==> config.mk <==
export PLATFORM = asap7
export DESIGN_NAME = pack_arbiter
export DESIGN_NICKNAME = d
export VERILOG_FILES = /design/src/rtl/pack_arb_pkg.sv /design/src/rtl/pack_arbiter_rr_pick.sv /design/src/rtl/pack_arbiter.sv
export SDC_FILE = /design/constraint.sdc
export NUM_CORES = 1
export LEC_CHECK = 0
export BUFFER_PORTS_ARGS = -buffer_cell BUFx2_ASAP7_75t_R
export CORE_MARGIN = 1
export CORE_UTILIZATION = 44
export CORNER = TC
export CTS_BUF_LIST = BUFx16f_ASAP7_75t_R
export CTS_CLUSTER_SIZE = 30
export DETAILED_ROUTE_END_ITERATION = 6
export HOLD_SLACK_MARGIN = 10.0
export MAX_ROUTING_LAYER = M5
export PLACE_DENSITY = 0.86
export SYNTH_ARGS = -nofsm -noshare
export SYNTH_HDL_FRONTEND = slang
export SYNTH_SLANG_ARGS = --single-unit
==> constraint.sdc <==
# times in ps, capacitances in fF
create_clock -name clk -period 359 [get_ports clk]
set_input_delay 35.9 -clock clk [delete_from_list [all_inputs] [get_ports clk]]
set_output_delay 35.9 -clock clk [all_outputs]
set_load 10 [all_outputs]
==> src/rtl/pack_arb_pkg.sv <==
// pack_arb_pkg: shared constants and FSM encoding for pack_arbiter
package pack_arb_pkg;
  localparam int DW = 24;
  localparam int BEATS_PER_GROUP = 16;
  localparam int WORDS_PER_GROUP = 3;
  typedef enum logic {ST_IDLE, ST_BURST} state_t;
endpackage

==> src/rtl/pack_arbiter_rr_pick.sv <==
// rr_pick: finds the first set request at or after ptr, wrapping to 0
module rr_pick #(
  parameter int N_REQ = 4,
  parameter int IDW = $clog2(N_REQ)
) (
  input  logic [N_REQ-1:0] req,
  input  logic [IDW-1:0]   ptr,
  output logic             found,
  output logic [IDW-1:0]   idx
);
  logic [N_REQ-1:0] rot;
  assign rot = N_REQ'({req, req} >> ptr);
  // descending scan so the lowest offset from ptr is the last (winning) write
  always_comb begin
    found = 1'b0;
    idx = '0;
    for (int k = N_REQ - 1; k >= 0; k--)
      if (rot[k]) begin
        found = 1'b1;
        idx = IDW'((int'(ptr) + k) % N_REQ);
      end
  end
endmodule

==> src/rtl/pack_arbiter.sv <==
// pack_arbiter: grants one source per 16-beat packing group and tags packer output words
module pack_arbiter #(
  parameter int N_REQ = 4,
  parameter int DW = pack_arb_pkg::DW,
  parameter int BEATS = pack_arb_pkg::BEATS_PER_GROUP,
  parameter int IDW = $clog2(N_REQ)
) (
  input  logic                clk,
  input  logic                rst,
  input  logic [N_REQ-1:0]    req_valid,
  input  logic [N_REQ*DW-1:0] req_data,
  output logic [N_REQ-1:0]    req_ready,
  output logic                pk_valid_in,
  output logic [DW-1:0]       pk_data_in,
  input  logic                pk_valid_out,
  output logic                out_valid,
  output logic [IDW-1:0]      out_src,
  output logic                busy,
  output logic [IDW-1:0]      grant_id
);
  import pack_arb_pkg::*;
  localparam int CW = $clog2(BEATS);
  state_t state, state_n;
  logic [CW-1:0] beat_cnt;
  logic [IDW-1:0] rr_ptr, last_src, pick_idx;
  logic pick_found, accept, last_beat;
  rr_pick #(.N_REQ(N_REQ), .IDW(IDW)) u_pick (
    .req(req_valid),
    .ptr(rr_ptr),
    .found(pick_found),
    .idx(pick_idx)
  );
  assign busy = state == ST_BURST;
  assign accept = busy && req_valid[grant_id];
  assign last_beat = accept && beat_cnt == CW'(BEATS - 1);
  assign req_ready = busy ? N_REQ'(1) << grant_id : '0;
  assign pk_valid_in = accept;
  assign pk_data_in = accept ? req_data[grant_id*DW +: DW] : '0;
  // the IDLE bubble guarantees last_src is stable until the packer's final pulse
  assign out_valid = pk_valid_out;
  assign out_src = last_src;
  always_comb state_n = state == ST_IDLE ? (pick_found ? ST_BURST : ST_IDLE) : (last_beat ? ST_IDLE : ST_BURST);
  always_ff @(posedge clk or posedge rst) begin
    if (rst) begin
      state <= ST_IDLE;
      beat_cnt <= '0;
      grant_id <= '0;
      rr_ptr <= '0;
      last_src <= '0;
    end else begin
      state <= state_n;
      if (state == ST_IDLE && pick_found) grant_id <= pick_idx;
      if (accept) begin
        beat_cnt <= last_beat ? '0 : beat_cnt + 1'b1;
        last_src <= grant_id;
      end
      if (last_beat) rr_ptr <= grant_id == IDW'(N_REQ - 1) ? '0 : grant_id + 1'b1;
    end
  end
endmodule
==> Yosys cells after proc, flatten, opt, wreduce, memory -nomap -nowiden <==
Index checks and enable logic that the tools add are counted.
{ "word_totals": {"word_cells": 38, "ff_bits": 11} }
{ "op_classes": {"n_mux": 17, "reduce_logical": 3, "multipliers": 1, "n_addsub": 5, "order_cmp": 1, "bitwise": 1, "shifts": 3, "n_eq_ne": 2} }
{ "ops": {"columns": ["op", "count"], "rows": [
  ["indexed part select 96 x 8 -> 24 bit", 1],
  ["two-way mux 24 bit", 1],
  ["two-way mux 2 bit", 5],
  ["two-way mux 1 bit", 8],
  ["two-way mux 4 bit", 2],
  ["right shift 8 x 2 -> 4 bit", 1],
  ["adder 2 x 1 -> 2 bit (second input constant)", 2],
  ["adder 2 bit (second input constant)", 2],
  ["adder 4 x 1 -> 4 bit (second input constant)", 1],
  ["== test 4 bit (second input constant)", 1],
  ["multiplier 2 x 2 -> 4 bit (second input constant)", 1],
  ["left shift 1 x 2 -> 4 bit (first input constant)", 1],
  ["logical AND 1 bit", 3],
  ["less-than comparator 2 x 3 -> 1 bit (second input constant)", 1],
  ["binary-select mux 1 bit (select 2 bit)", 1],
  ["== test 2 bit (second input constant)", 1],
  ["NOT 1 bit", 1]
]} }

==> Depth between registers and ports, before layout <==
Gate-level depths: netlist of the first run.
{ "logic_depth": {"depth_word": 7, "mapped_depth": 6} }

==> Hierarchy <==
A second synthesis of the first run with hierarchy kept.
{ "hier_totals": {"cells_unflattened": 239, "hier_area_um2": 25.209} }
{ "modules_own_cells": {"columns": ["mod", "cells_each", "instances", "area_per_inst_um2"], "rows": [
  ["pack_arbiter", 225, 1, 23.955],
  ["rr_pick", 14, 1, 1.254]
]} }

==> Least setup slack after synthesis of the first run <==
Ideal clock, no wire load.
{ "synth_path": {"path_type": "flip-flop to output port", "startpoint": "register grant_id[0]", "endpoint": "output port pk_data_in[10]", "path_slack_ps": 52.9, "t_arrival_ps": 270.2, "stages_incl_launch_ff": 6, "path_cell_list": "DFFASRHQNx1 > NAND2x1 > OA21x2 > AOI211x1 > BUFx4f > OA211x2"} }
{ "synth_via": {"elab_chain_cells": 4, "elab_cells_between_ends": 6} }
{ "synth_rtl": {"columns": ["element", "line", "rtl"], "rows": [
  ["from (decl)", "pack_arbiter.sv:19", "output logic [IDW-1:0] grant_id"],
  ["from (signal assigned)", "pack_arbiter.sv:52", "if (state == ST_IDLE && pick_found) grant_id <= pick_idx;"],
  ["binary-select mux 1 bit (select 2 bit)", "pack_arbiter.sv:34", "assign accept = busy && req_valid[grant_id];"],
  ["two-way mux 1 bit (not written as such)", "pack_arbiter.sv:34", null],
  ["logical AND 1 bit", "pack_arbiter.sv:34", null],
  ["via pk_valid_in", "pack_arbiter.sv:13", "output logic pk_valid_in,"],
  ["two-way mux 24 bit", "pack_arbiter.sv:38", "assign pk_data_in = accept ? req_data[grant_id*DW +: DW] : '0;"],
  ["to (decl)", "pack_arbiter.sv:14", "output logic [DW-1:0] pk_data_in,"]
]} }
The timed path passes the listed nets, and every way through them passes these cells. The select of a mux whose other input is x is not followed.

==> Worst setup path after layout of the first run <==
{ "layout_path": {"startpoint": "register grant_id[0]", "endpoint": "output port pk_data_in[3]"} }
{ "layout_via": {"elab_chain_cells": 4, "elab_cells_between_ends": 6} }
{ "layout_rtl": {"columns": ["element", "line"], "rows": [
  ["parallel branches: the longest is 3 deep, another holds multiplier 2 x 2 -> 4 bit", null],
  ["two-way mux 24 bit (*)", "pack_arbiter.sv:38"]
]} }
Mark *: on every way between the ends. The select of a mux whose other input is x is not followed.

==> results of run 1 <==
-- power by group through the flow --
stage	clock [mW]	combinational (mW)	sequential [mW]
CTS	0.0758	0.817	0.0858
global route	0.0773	0.848	0.0833
finish	0.0754	0.822	0.0819
floorplan	0	0.699	0.0783
global placement	0	0.810	0.0855
detailed placement	0	0.815	0.0859
-- Yosys cell counts, types with 2 or more instances --
cell / instances
AND2x2: 52
AND3x1: 8
AO21x1: 53
BUFx2: 16
BUFx3: 4
DFFASRHQNx1: 11
INVx1: 14
INVx2: 2
NAND2x1: 5
OA211x2: 26
OA21x2: 9
OR2x2: 26
OR3x1: 4
OR4x1: 2
XNOR2x2: 4
-- critical path, delay by kind of cell, from the launching register on --
| family | cells | cell delay [ps] |
|---|---|---|
| flops | 1 | 59 |
| simple gates | 1 | 13 |
| compound gates | 3 | 90 |
| buf+inv | 3 | 100 |
-- flip-flops by register name, indices dropped and copies added, names as in the netlist --
| name | cells |
|---|---|
| rr_ptr | 2 |
| beat_cnt | 4 |
| out_src | 2 |
| grant_id | 2 |
| busy | 1 |
-- metal layers --
| metal | up-vias | share of wire (%) | track usage (%) |
|---|---|---|---|
| M2 | 1298 | 32 | 17.8 |
| M7 | - | 0 | - |
| M4 | 78 | 15 | 7.90 |
| M3 | 211 | 41 | 17.9 |
| M6 | 0 | 0 | - |
| M5 | 0 | 11 | 6.14 |
| M1 | 1094 | - | - |
-- stage by stage --
stage          instance area, sq um  util, %  hold WS (ps)  setup slack (ps)
3_5_place_dp                   36.2     66.2          61.4              44.1
6_report                       37.4     68.3          23.5              20.5
5_1_grt                        37.4     68.3          26.9              14.4
3_3_place_gp                   36.2     66.2          60.0              47.0
4_1_cts                        37.3     68.1          23.6              5.45
2_1_floorplan                  25.6        -          37.5              52.9
-- final timing paths --
check                                end  slack [ps]  cells after the start
max in group asynchronous     out_src[1]         317                      2
setup reg to reg             beat_cnt[2]         103                      7
setup / recovery           pk_data_in[3]          20                      7
min in group clk             grant_id[1]          61                      3
hold reg to reg               out_src[0]          74                      2
hold / removal               beat_cnt[0]          23                      2
-- placed cells by master, fill, tap and decap left out, types with 2 or more instances in the layout --
cell         count
NAND2x1          5
BUFx2          135
AO21x1          53
BUFx3            8
TIEHIx1         11
BUFx16f          3
DFFASRHQNx1     11
OA211x2         26
BUFx6f           3
OR4x1            2
AND2x2          52
INVx1           15
AND3x1           8
INVx2            2
OR2x2           26
OA21x2           9
OR3x1            4
XNOR2x2          4
-- area by class of cell --
| type | count | area [sq um] | area share (%) |
|---|---|---|---|
| well taps | 54 | 1.57 | 4.21 |
| clock inverters | 1 | 0.0437 | 0.117 |
| tie cells | 11 | 0.481 | 1.29 |
| multi-input cells | 194 | 18.5 | 49.4 |
| repair buffers | 146 | 11.0 | 29.4 |
| flip-flops and latches | 11 | 4.17 | 11.2 |
| inverters | 16 | 0.729 | 1.95 |
| clock buffers | 3 | 0.962 | 2.57 |
-- cells by family after synthesis --
group	synth area share, %
AO/OA/AOI/OAI	36.3
XOR/XNOR	2.55
buffers and inverters	9.96
flip-flops	16.6
other	0.174
AND/OR/NAND/NOR	34.5
==> results.sh, run 1 <==
export IMPL_swShare_pct=53.2
export IMPL_fin_setup_tns_ps=0
export IMPL_rsz0062_at_grt="false"
export IMPL_setup_viol=0
export IMPL_synth_area_sq_um=25.2
export IMPL_max_slew_worst_pin_slew_ps=96.4
export IMPL_clock_skew_ps=1.13
export IMPL_firstDrtPassIters=3
export IMPL_grt_pass1_wl_mm=1.15
export IMPL_cp_start_kind="flip-flop"
export IMPL_yosysTopAreaCell="AO21x1"
export IMPL_switching_power_mw=0.522
export IMPL_drtIter0Drc=41
export IMPL_clk_transition_reported_paths_ps=8
export IMPL_crit_fanout=21
export IMPL_clock_latency_ps=35
export IMPL_area_growth_pct=48.5
export IMPL_min_period_ps=339
export IMPL_max_freq_ghz=2.95
export IMPL_dieArea_sq_um=91.5
export IMPL_via_per_inst=6.15
export IMPL_yosys_warnings=1
export IMPL_syn_inst=244
export IMPL_grt_max_degree=29
export IMPL_coreArea_sq_um=54.7
export IMPL_final_cells=436
export IMPL_diodes=0
export IMPL_p_leak_nw=32.3
export IMPL_dp_final_hpwl_microns=628
export IMPL_cts_buffer_depth=2
export IMPL_hold_class="input port to async pin"
export IMPL_crit_arrival_ps=303
export IMPL_drv_cap=0
export IMPL_timing_rr_start="grant_id[0]"
export IMPL_combinationalPowerShare_pct=83.9
export IMPL_port_buffers=135
export IMPL_synth_flop_cell="DFFASRHQNx1"
export IMPL_crit_start="grant_id[0]"
export IMPL_required_ps=323
export IMPL_postCtsSetupBuffers=0
export IMPL_cts_htree_levels=1
export IMPL_drv_slew=0
export IMPL_final_layout_size_suffix_gt1_share_pct=70.4
export IMPL_m4_length_microns=115
export IMPL_ctsHoldBuffers=0
export IMPL_wl_m3_microns=308
export IMPL_finalHoldViolCount=0
export IMPL_crit_type="flip-flop to output pin"
export IMPL_ant_nets=0
export IMPL_cts_sink_count=11
export IMPL_fp_dieH_microns=9.56
export IMPL_slew_headroom_pct=69.9
export IMPL_drt_total_wl_microns=746
export IMPL_cp_end_kind="output pin"
export IMPL_wl_m2_microns=241
export IMPL_rows=27
export IMPL_seq_area_frac_synth_pct=16.6
export IMPL_avgSynthCellArea_sq_um=0.103
export IMPL_dieWidth_microns=9.56
export IMPL_gp_congestion=0.674
export IMPL_route_vias_total=2681
export IMPL_intPower_mw=0.458
export IMPL_async_flop_share_pct=100
export IMPL_synth_area_top_cells="AO21x1 18%, AND2x2 18%, DFFASRHQNx1 17%"
export IMPL_final_nets=486
export IMPL_ios=138
export IMPL_power_mw=0.980
export IMPL_initial_core_util_pct=46.0
export IMPL_status="finished clean"
export IMPL_peakVddDrop_v=0.00593
export IMPL_ctsResizeCount=0
export IMPL_synth_distinct_cells=23
export IMPL_seq_power_share_pct=8.4
export IMPL_cp_cell_sequence="BUFx6f -> NAND2x1 -> OA21x2 -> AOI211x1 -> BUFx3 -> OA211x2 -> BUFx2"
export IMPL_post_route_period_util_pct=94.3
export IMPL_avgRoutedWirePerCell_microns=1.71
export IMPL_first_global_vias=2720
export IMPL_grtUsageTotal_pct=13.0
export IMPL_overflow=0
export IMPL_critPathMaxStageDelay_ps=59
export IMPL_crit_slowest_cell="DFFASRHQNx1"
export IMPL_drc=0
export IMPL_clockPowerShare_pct=7.7
export IMPL_cts_tree="done"
export IMPL_place_inst=431
export IMPL_cts_buffers_inserted=3
export IMPL_root_buffer="BUFx16f"
export IMPL_cellPowerDensity_mw_per_mm2=26200
export IMPL_nFillCells=310
export IMPL_synth_seq_cells=11
export IMPL_synth_top_area_share_pct=18.4
(Power assumes the default switching activity.)
==> inputs of run 2 (changes only) <==
--- a/config.mk
+++ b/config.mk
@@ -6,15 +6,17 @@
 export NUM_CORES = 1
 export LEC_CHECK = 0
 export BUFFER_PORTS_ARGS = -buffer_cell BUFx2_ASAP7_75t_R
+export CELL_PAD_IN_SITES_DETAIL_PLACEMENT = 0
+export CELL_PAD_IN_SITES_GLOBAL_PLACEMENT = 1
 export CORE_MARGIN = 1
-export CORE_UTILIZATION = 44
+export CORE_UTILIZATION = 30
 export CORNER = TC
 export CTS_BUF_LIST = BUFx16f_ASAP7_75t_R
 export CTS_CLUSTER_SIZE = 30
 export DETAILED_ROUTE_END_ITERATION = 6
 export HOLD_SLACK_MARGIN = 10.0
 export MAX_ROUTING_LAYER = M5
-export PLACE_DENSITY = 0.86
+export PLACE_DENSITY = 0.85
 export SYNTH_ARGS = -nofsm -noshare
 export SYNTH_HDL_FRONTEND = slang
 export SYNTH_SLANG_ARGS = --single-unit
==> results.sh, run 2 (synthesis results as in run 1) <==
export IMPL_crit_arrival_ps=314
export IMPL_crit_slowest_cell="DFFASRHQNx1"
export IMPL_m4_length_microns=121
export IMPL_cts_sink_count=11
export IMPL_required_ps=323
export IMPL_clock_skew_ps=1.49
export IMPL_coreArea_sq_um=81.3
export IMPL_rows=33
export IMPL_status="finished clean"
export IMPL_setup_viol=0
export IMPL_crit_type="flip-flop to output pin"
export IMPL_final_common_cell="BUFx2"
export IMPL_grt_max_degree=50
export IMPL_clk_transition_reported_paths_ps=8
export IMPL_slew_headroom_pct=70.3
export IMPL_firstDrtPassIters=4
export IMPL_cts_buffers_inserted=3
export IMPL_p_leak_nw=32.7
export IMPL_final_cell_mix="132 x BUFx2, 53 x AO21x1, 52 x AND2x2"
export IMPL_grtUsageTotal_pct=9.63
export IMPL_drv_slew=0
export IMPL_nFillCells=492
export IMPL_peakVddDrop_v=0.00736
export IMPL_ff_latch_area_sq_um=4.17
export IMPL_fin_setup_tns_ps=0
export IMPL_dieWidth_microns=11.2
export IMPL_drc=0
export IMPL_power_mw=0.990
export IMPL_overflow=0
export IMPL_diodes=0
export IMPL_ios=138
export IMPL_root_buffer="BUFx16f"
export IMPL_grt_pass1_wl_mm=1.20
export IMPL_max_freq_ghz=2.86
export IMPL_final_nets=487
export IMPL_critPathMaxStageDelay_ps=65
export IMPL_multiInputGateArea_sq_um=18.5
export IMPL_via_per_inst=6.02
export IMPL_cts_tree="done"
export IMPL_drtIter0Drc=41
export IMPL_finalHoldViolCount=0
export IMPL_max_slew_worst_pin_slew_ps=95.2
export IMPL_port_buffers=135
export IMPL_dieArea_sq_um=125
export IMPL_area_growth_pct=50.7
export IMPL_first_global_vias=2839
export IMPL_wl_m3_microns=305
export IMPL_drv_cap=0
export IMPL_dp_final_hpwl_microns=617
export IMPL_cp_end_kind="output pin"
export IMPL_cts_htree_levels=1
export IMPL_cellPowerDensity_mw_per_mm2=26100
export IMPL_largest_reg_flops=4
export IMPL_post_route_period_util_pct=97.4
export IMPL_crit_fanout=39
export IMPL_top_register="beat_cnt"
export IMPL_drt_total_wl_microns=776
export IMPL_avgRoutedWirePerCell_microns=1.73
export IMPL_route_vias_total=2703
export IMPL_r2r_slack_ps=92
export IMPL_clock_latency_ps=35
export IMPL_cp_start_kind="flip-flop"
export IMPL_initial_core_util_pct=31.0
export IMPL_final_layout_size_suffix_gt1_share_pct=70.5
export IMPL_rsz0062_at_grt="false"
export IMPL_ctsHoldBuffers=0
export IMPL_fp_dieH_microns=11.2
export IMPL_min_period_ps=350
export IMPL_hold_class="input port to async pin"
export IMPL_ant_nets=0
export IMPL_wl_m2_microns=275
export IMPL_cts_buffer_depth=2
export IMPL_gp_congestion=0.597
export IMPL_cp_cell_sequence="BUFx10 -> INVx2 -> BUFx6f -> AO21x1 -> OR2x2 -> OA211x2 -> BUFx2"
-- run 2: cell types whose count changed in the layout (fill, tap and decap cells not counted), sizes merged --
cell	before	now
BUF	149	150
-- run 2: critical path, delay by kind of cell, from the launching register on --
kind | cells | cell delay [ps]
and+or+nand+nor | 1 | 22
AOI/OAI and AO/OA | 2 | 65
DFF | 1 | 65
buffers and inverters | 4 | 110
-- run 2: per-layer routing --
layer / part of all wire (%) / GRT usage, % / vias up
M7: 0 / - / -
M6: 0 / - / 0
M5: 9.5 / 3.81 / 0
M4: 16 / 5.32 / 69
M3: 39 / 13.0 / 210
M2: 35 / 14.7 / 1328
M1: - / - / 1096
-- run 2: worst paths after layout --
path                       cells after the start         start              to
max in group asynchronous                      2           rst     beat_cnt[3]
setup / recovery                               7   grant_id[0]  pk_data_in[22]
hold reg to reg                                2    out_src[0]      out_src[0]
setup reg to reg                               7   grant_id[0]       rr_ptr[0]
hold / removal                                 2           rst     beat_cnt[2]
min in group clk                               3  req_valid[3]     grant_id[1]
-- run 2: per-stage QoR --
stage / hold slack (ps) / instance area, sq um / util [%] / cells / worst slack (ps)
after floorplan: 37.5 / 25.6 / - / 254 / 52.9
after global placement: 60.3 / 36.5 / 44.9 / 441 / 28.9
after detailed placement: 60.6 / 36.5 / 44.9 / 441 / 25.3
after CTS: 23.1 / 37.7 / 46.3 / 447 / 6.07
after global routing: 25.9 / 38.0 / 46.7 / 449 / 0.0219
final: 22.3 / 38.0 / 46.7 / 449 / 9.32
-- run 2: repair_timing --
action                     CTS  global route
gates resized for setup      0             6
setup endpoints to repair   24            23
gates cloned                 0             1
pin swaps                    0             0
setup buffers                2             1
-- run 2: area by class of cell --
cell class                 count  share of cell area, %
tie                           11                   1.27
timing repair buffer         147                   29.5
tap                           66                   5.07
clock buffer                   3                   2.54
inverter                      16                   1.92
sequential                    11                   11.0
clock inverter                 1                  0.115
multi-input combinational    194                   48.6
-- run 2: where the power goes --
group          internal, mW  total (mW)  switching, mW
registers            0.0656      0.0823         0.0166
clock network        0.0581      0.0758         0.0176
logic                 0.342       0.832          0.490
total                 0.466       0.990          0.524
==> inputs of run 3 (changes only) <==
--- a/config.mk
+++ b/config.mk
@@ -19,4 +19,6 @@
 export PLACE_DENSITY = 0.85
 export SYNTH_ARGS = -nofsm -noshare
 export SYNTH_HDL_FRONTEND = slang
+export SYNTH_HIERARCHICAL = 1
+export SYNTH_MINIMUM_KEEP_SIZE = 0
 export SYNTH_SLANG_ARGS = --single-unit
==> results.sh, run 3 <==
export IMPL_final_common_cell="BUFx2"
export IMPL_avgRoutedWirePerCell_microns=1.66
export IMPL_r2r_slack_ps=60
export IMPL_fin_ws_ps=11.9
export IMPL_dp_final_hpwl_microns=592
export IMPL_drv_slew=0
export IMPL_timing_rr_start="grant_id[0]"
export IMPL_rsz0062_at_grt="false"
export IMPL_wl_m2_microns=282
export IMPL_yosysTopAreaCell="AND2x2"
export IMPL_root_buffer="BUFx16f"
export IMPL_max_freq_ghz=2.88
export IMPL_fin_setup_tns_ps=0
export IMPL_cts_buffer_depth=2
export IMPL_postCtsSetupBuffers=3
export IMPL_place_ws_ps=28.4
export IMPL_ctsHoldBuffers=0
export IMPL_ctsResizeCount=0
export IMPL_finalHoldViolCount=0
export IMPL_max_slew_worst_pin_slew_ps=93.0
export IMPL_grt_max_degree=36
export IMPL_cts_htree_levels=1
export IMPL_top_register="beat_cnt"
export IMPL_place_area_sq_um=36.1
export IMPL_clk_transition_reported_paths_ps=8
export IMPL_post_route_period_util_pct=96.7
export IMPL_cts_tree="done"
export IMPL_drt_total_wl_microns=735
export IMPL_ios=138
export IMPL_cp_start_kind="flip-flop"
export IMPL_overflow=0
export IMPL_largest_reg_flops=4
export IMPL_firstDrtPassIters=2
export IMPL_wl_m3_microns=300
export IMPL_r2r_end="beat_cnt[3]"
export IMPL_final_area_sq_um=37.4
export IMPL_synth_distinct_cells=26
export IMPL_hold_class="input port to async pin"
export IMPL_synth_top_area_share_pct=17.0
export IMPL_slew_headroom_pct=70.9
export IMPL_seq_area_frac_synth_pct=16.5
export IMPL_min_period_ps=347
export IMPL_dieArea_sq_um=125
export IMPL_grt_pass1_wl_mm=1.20
export IMPL_combinationalPowerShare_pct=84.3
export IMPL_endpoint="pk_data_in[13]"
export IMPL_final_nets=482
export IMPL_final_cell_mix="135 x BUFx2, 49 x AND2x2, 49 x AO21x1"
export IMPL_final_core_util_pct=46.0
export IMPL_setup_viol=0
export IMPL_route_vias_total=2627
export IMPL_crit_arrival_ps=311
export IMPL_status="finished clean"
export IMPL_area_growth_pct=48.3
export IMPL_yosys_warnings=33
export IMPL_clock_latency_ps=35
export IMPL_crit_fanout=29
export IMPL_peakVddDrop_v=0.00594
export IMPL_synth_flop_cell="DFFASRHQNx1"
export IMPL_avgSynthCellArea_sq_um=0.105
export IMPL_port_buffers=135
export IMPL_synth_area_top_cells="AND2x2 17%, AO21x1 17%, DFFASRHQNx1 17%"
export IMPL_swShare_pct=53.7
export IMPL_drv_cap=0
export IMPL_ant_nets=0
export IMPL_final_layout_size_suffix_gt1_share_pct=70.4
export IMPL_cp_cell_sequence="BUFx3 -> NAND2x2 -> OA211x2 -> OR3x1 -> INVx5 -> OA211x2 -> BUFx2"
export IMPL_grtUsageTotal_pct=9.53
export IMPL_diodes=0
export IMPL_m4_length_microns=84
export IMPL_seq_power_share_pct=8.1
export IMPL_cts_sink_count=11
export IMPL_crit_start="grant_id[0]"
export IMPL_via_per_inst=5.92
export IMPL_cp_end_kind="output pin"
export IMPL_first_global_vias=2643
export IMPL_clock_skew_ps=1.13
export IMPL_crit_path_frequent_cell="OA211x2"
export IMPL_crit_slowest_cell="DFFASRHQNx1"
export IMPL_drc=0
export IMPL_r2r_cells=7
export IMPL_required_ps=323
export IMPL_cts_buffers_inserted=3
export IMPL_synth_seq_cells=11
export IMPL_drtIter0Drc=47
export IMPL_clockPowerShare_pct=7.6
export IMPL_initial_core_util_pct=31.0
export IMPL_rows=33
export IMPL_p_leak_nw=31.1
export IMPL_synthTopCellsByCount="49 x AND2x2, 49 x AO21x1, 27 x OA211x2"
export IMPL_cellPowerDensity_mw_per_mm2=26700
export IMPL_gp_congestion=0.543
export IMPL_nFillCells=481
export IMPL_intPower_mw=0.463
export IMPL_holdWs_ps=22.6
export IMPL_coreArea_sq_um=81.3
export IMPL_synth_area_sq_um=25.2
export IMPL_fp_dieH_microns=11.2
export IMPL_dieWidth_microns=11.2
export IMPL_async_flop_share_pct=100
export IMPL_syn_inst=239
export IMPL_critPathMaxStageDelay_ps=57
export IMPL_crit_type="flip-flop to output pin"
export IMPL_switching_power_mw=0.537
==> run 3: cell types whose count changed in the layout (fill, tap and decap cells not counted), moves of 2 or more <==
cell / previous run / this run
AND3x1: 8 / 3
AO21x1: 53 / 49
XNOR2x2: 4 / 0
AND2x2: 52 / 49
BUFx2: 132 / 135
OA21x2: 9 / 6
OAI21x1: 1 / 4
OR3x1: 4 / 7
XOR2x2: 0 / 3
INVx1: 15 / 13
INVx2: 2 / 4
NOR2x1: 0 / 2
OR2x2: 26 / 24
==> run 3: routing by layer <==
layer | track usage (%) | vias up | share of wire [%]
M7 | - | - | 0
M6 | - | 0 | 0
M5 | 4.38 | 0 | 9.3
M4 | 2.14 | 69 | 11
M3 | 13.1 | 188 | 41
M2 | 16.5 | 1292 | 38
M1 | - | 1078 | -
==> run 3: layout make-up <==
| cell class | count | area, sq um | share of cell area (%) |
|---|---|---|---|
| sequential | 11 | 4.17 | 11.2 |
| multi-input combinational | 188 | 18.0 | 48.1 |
| tie | 11 | 0.481 | 1.29 |
| clock inverter | 1 | 0.0437 | 0.117 |
| timing repair buffer | 147 | 10.9 | 29.3 |
| inverter | 17 | 0.860 | 2.30 |
| tap | 66 | 1.92 | 5.15 |
| clock buffer | 3 | 0.962 | 2.57 |
==> run 3: cells by family (layout without fill, tap and decap cells) <==
| kind of cell | after synthesis | count (layout) | synth area share [%] |
|---|---|---|---|
| other | 1 | 11 | 0.174 |
| buffers and inverters | 39 | 168 | 11.9 |
| AND/OR/NAND/NOR | 94 | 94 | 33.0 |
| flip-flops | 11 | 11 | 16.5 |
| XOR/XNOR | 4 | 4 | 2.60 |
| AO/OA/AOI/OAI | 90 | 90 | 35.7 |
==> run 3: worst max-delay path, delay by kind of cell (launching register included) <==
family                 cells  cell delay [ps]
buffers and inverters      3               95
AOI/OAI and AO/OA          2               67
DFF                        1               57
and+or+nand+nor            2               52
==> run 3: power groups by stage <==
stage / Clock [mW] / Combinational, mW / Sequential [mW]
2_1_floorplan: 0 / 0.757 / 0.0789
3_3_place_gp: 0 / 0.834 / 0.0851
3_5_place_dp: 0 / 0.837 / 0.0862
4_1_cts: 0.0760 / 0.850 / 0.0808
5_1_grt: 0.0774 / 0.875 / 0.0821
6_report: 0.0756 / 0.843 / 0.0808
==> run 3: metrics by stage <==
stage | instances | total power [mW]
CTS | 444 | 1.01
global placement | 437 | 0.919
finish | 444 | 0.999
detailed placement | 437 | 0.923
global route | 444 | 1.03
floorplan | 249 | 0.836
==> run 3: how the worst min path moves through the flow <==
stage / start / end / slack (ps) / cells past startpoint
floorplan: rst / beat_cnt[0] / 37 / 1
global placement: rst / out_src[0] / 60 / 2
detailed placement: rst / busy / 61 / 2
CTS: rst / busy / 23 / 2
global route: rst / rr_ptr[0] / 27 / 2
finish: rst / out_src[0] / 23 / 2
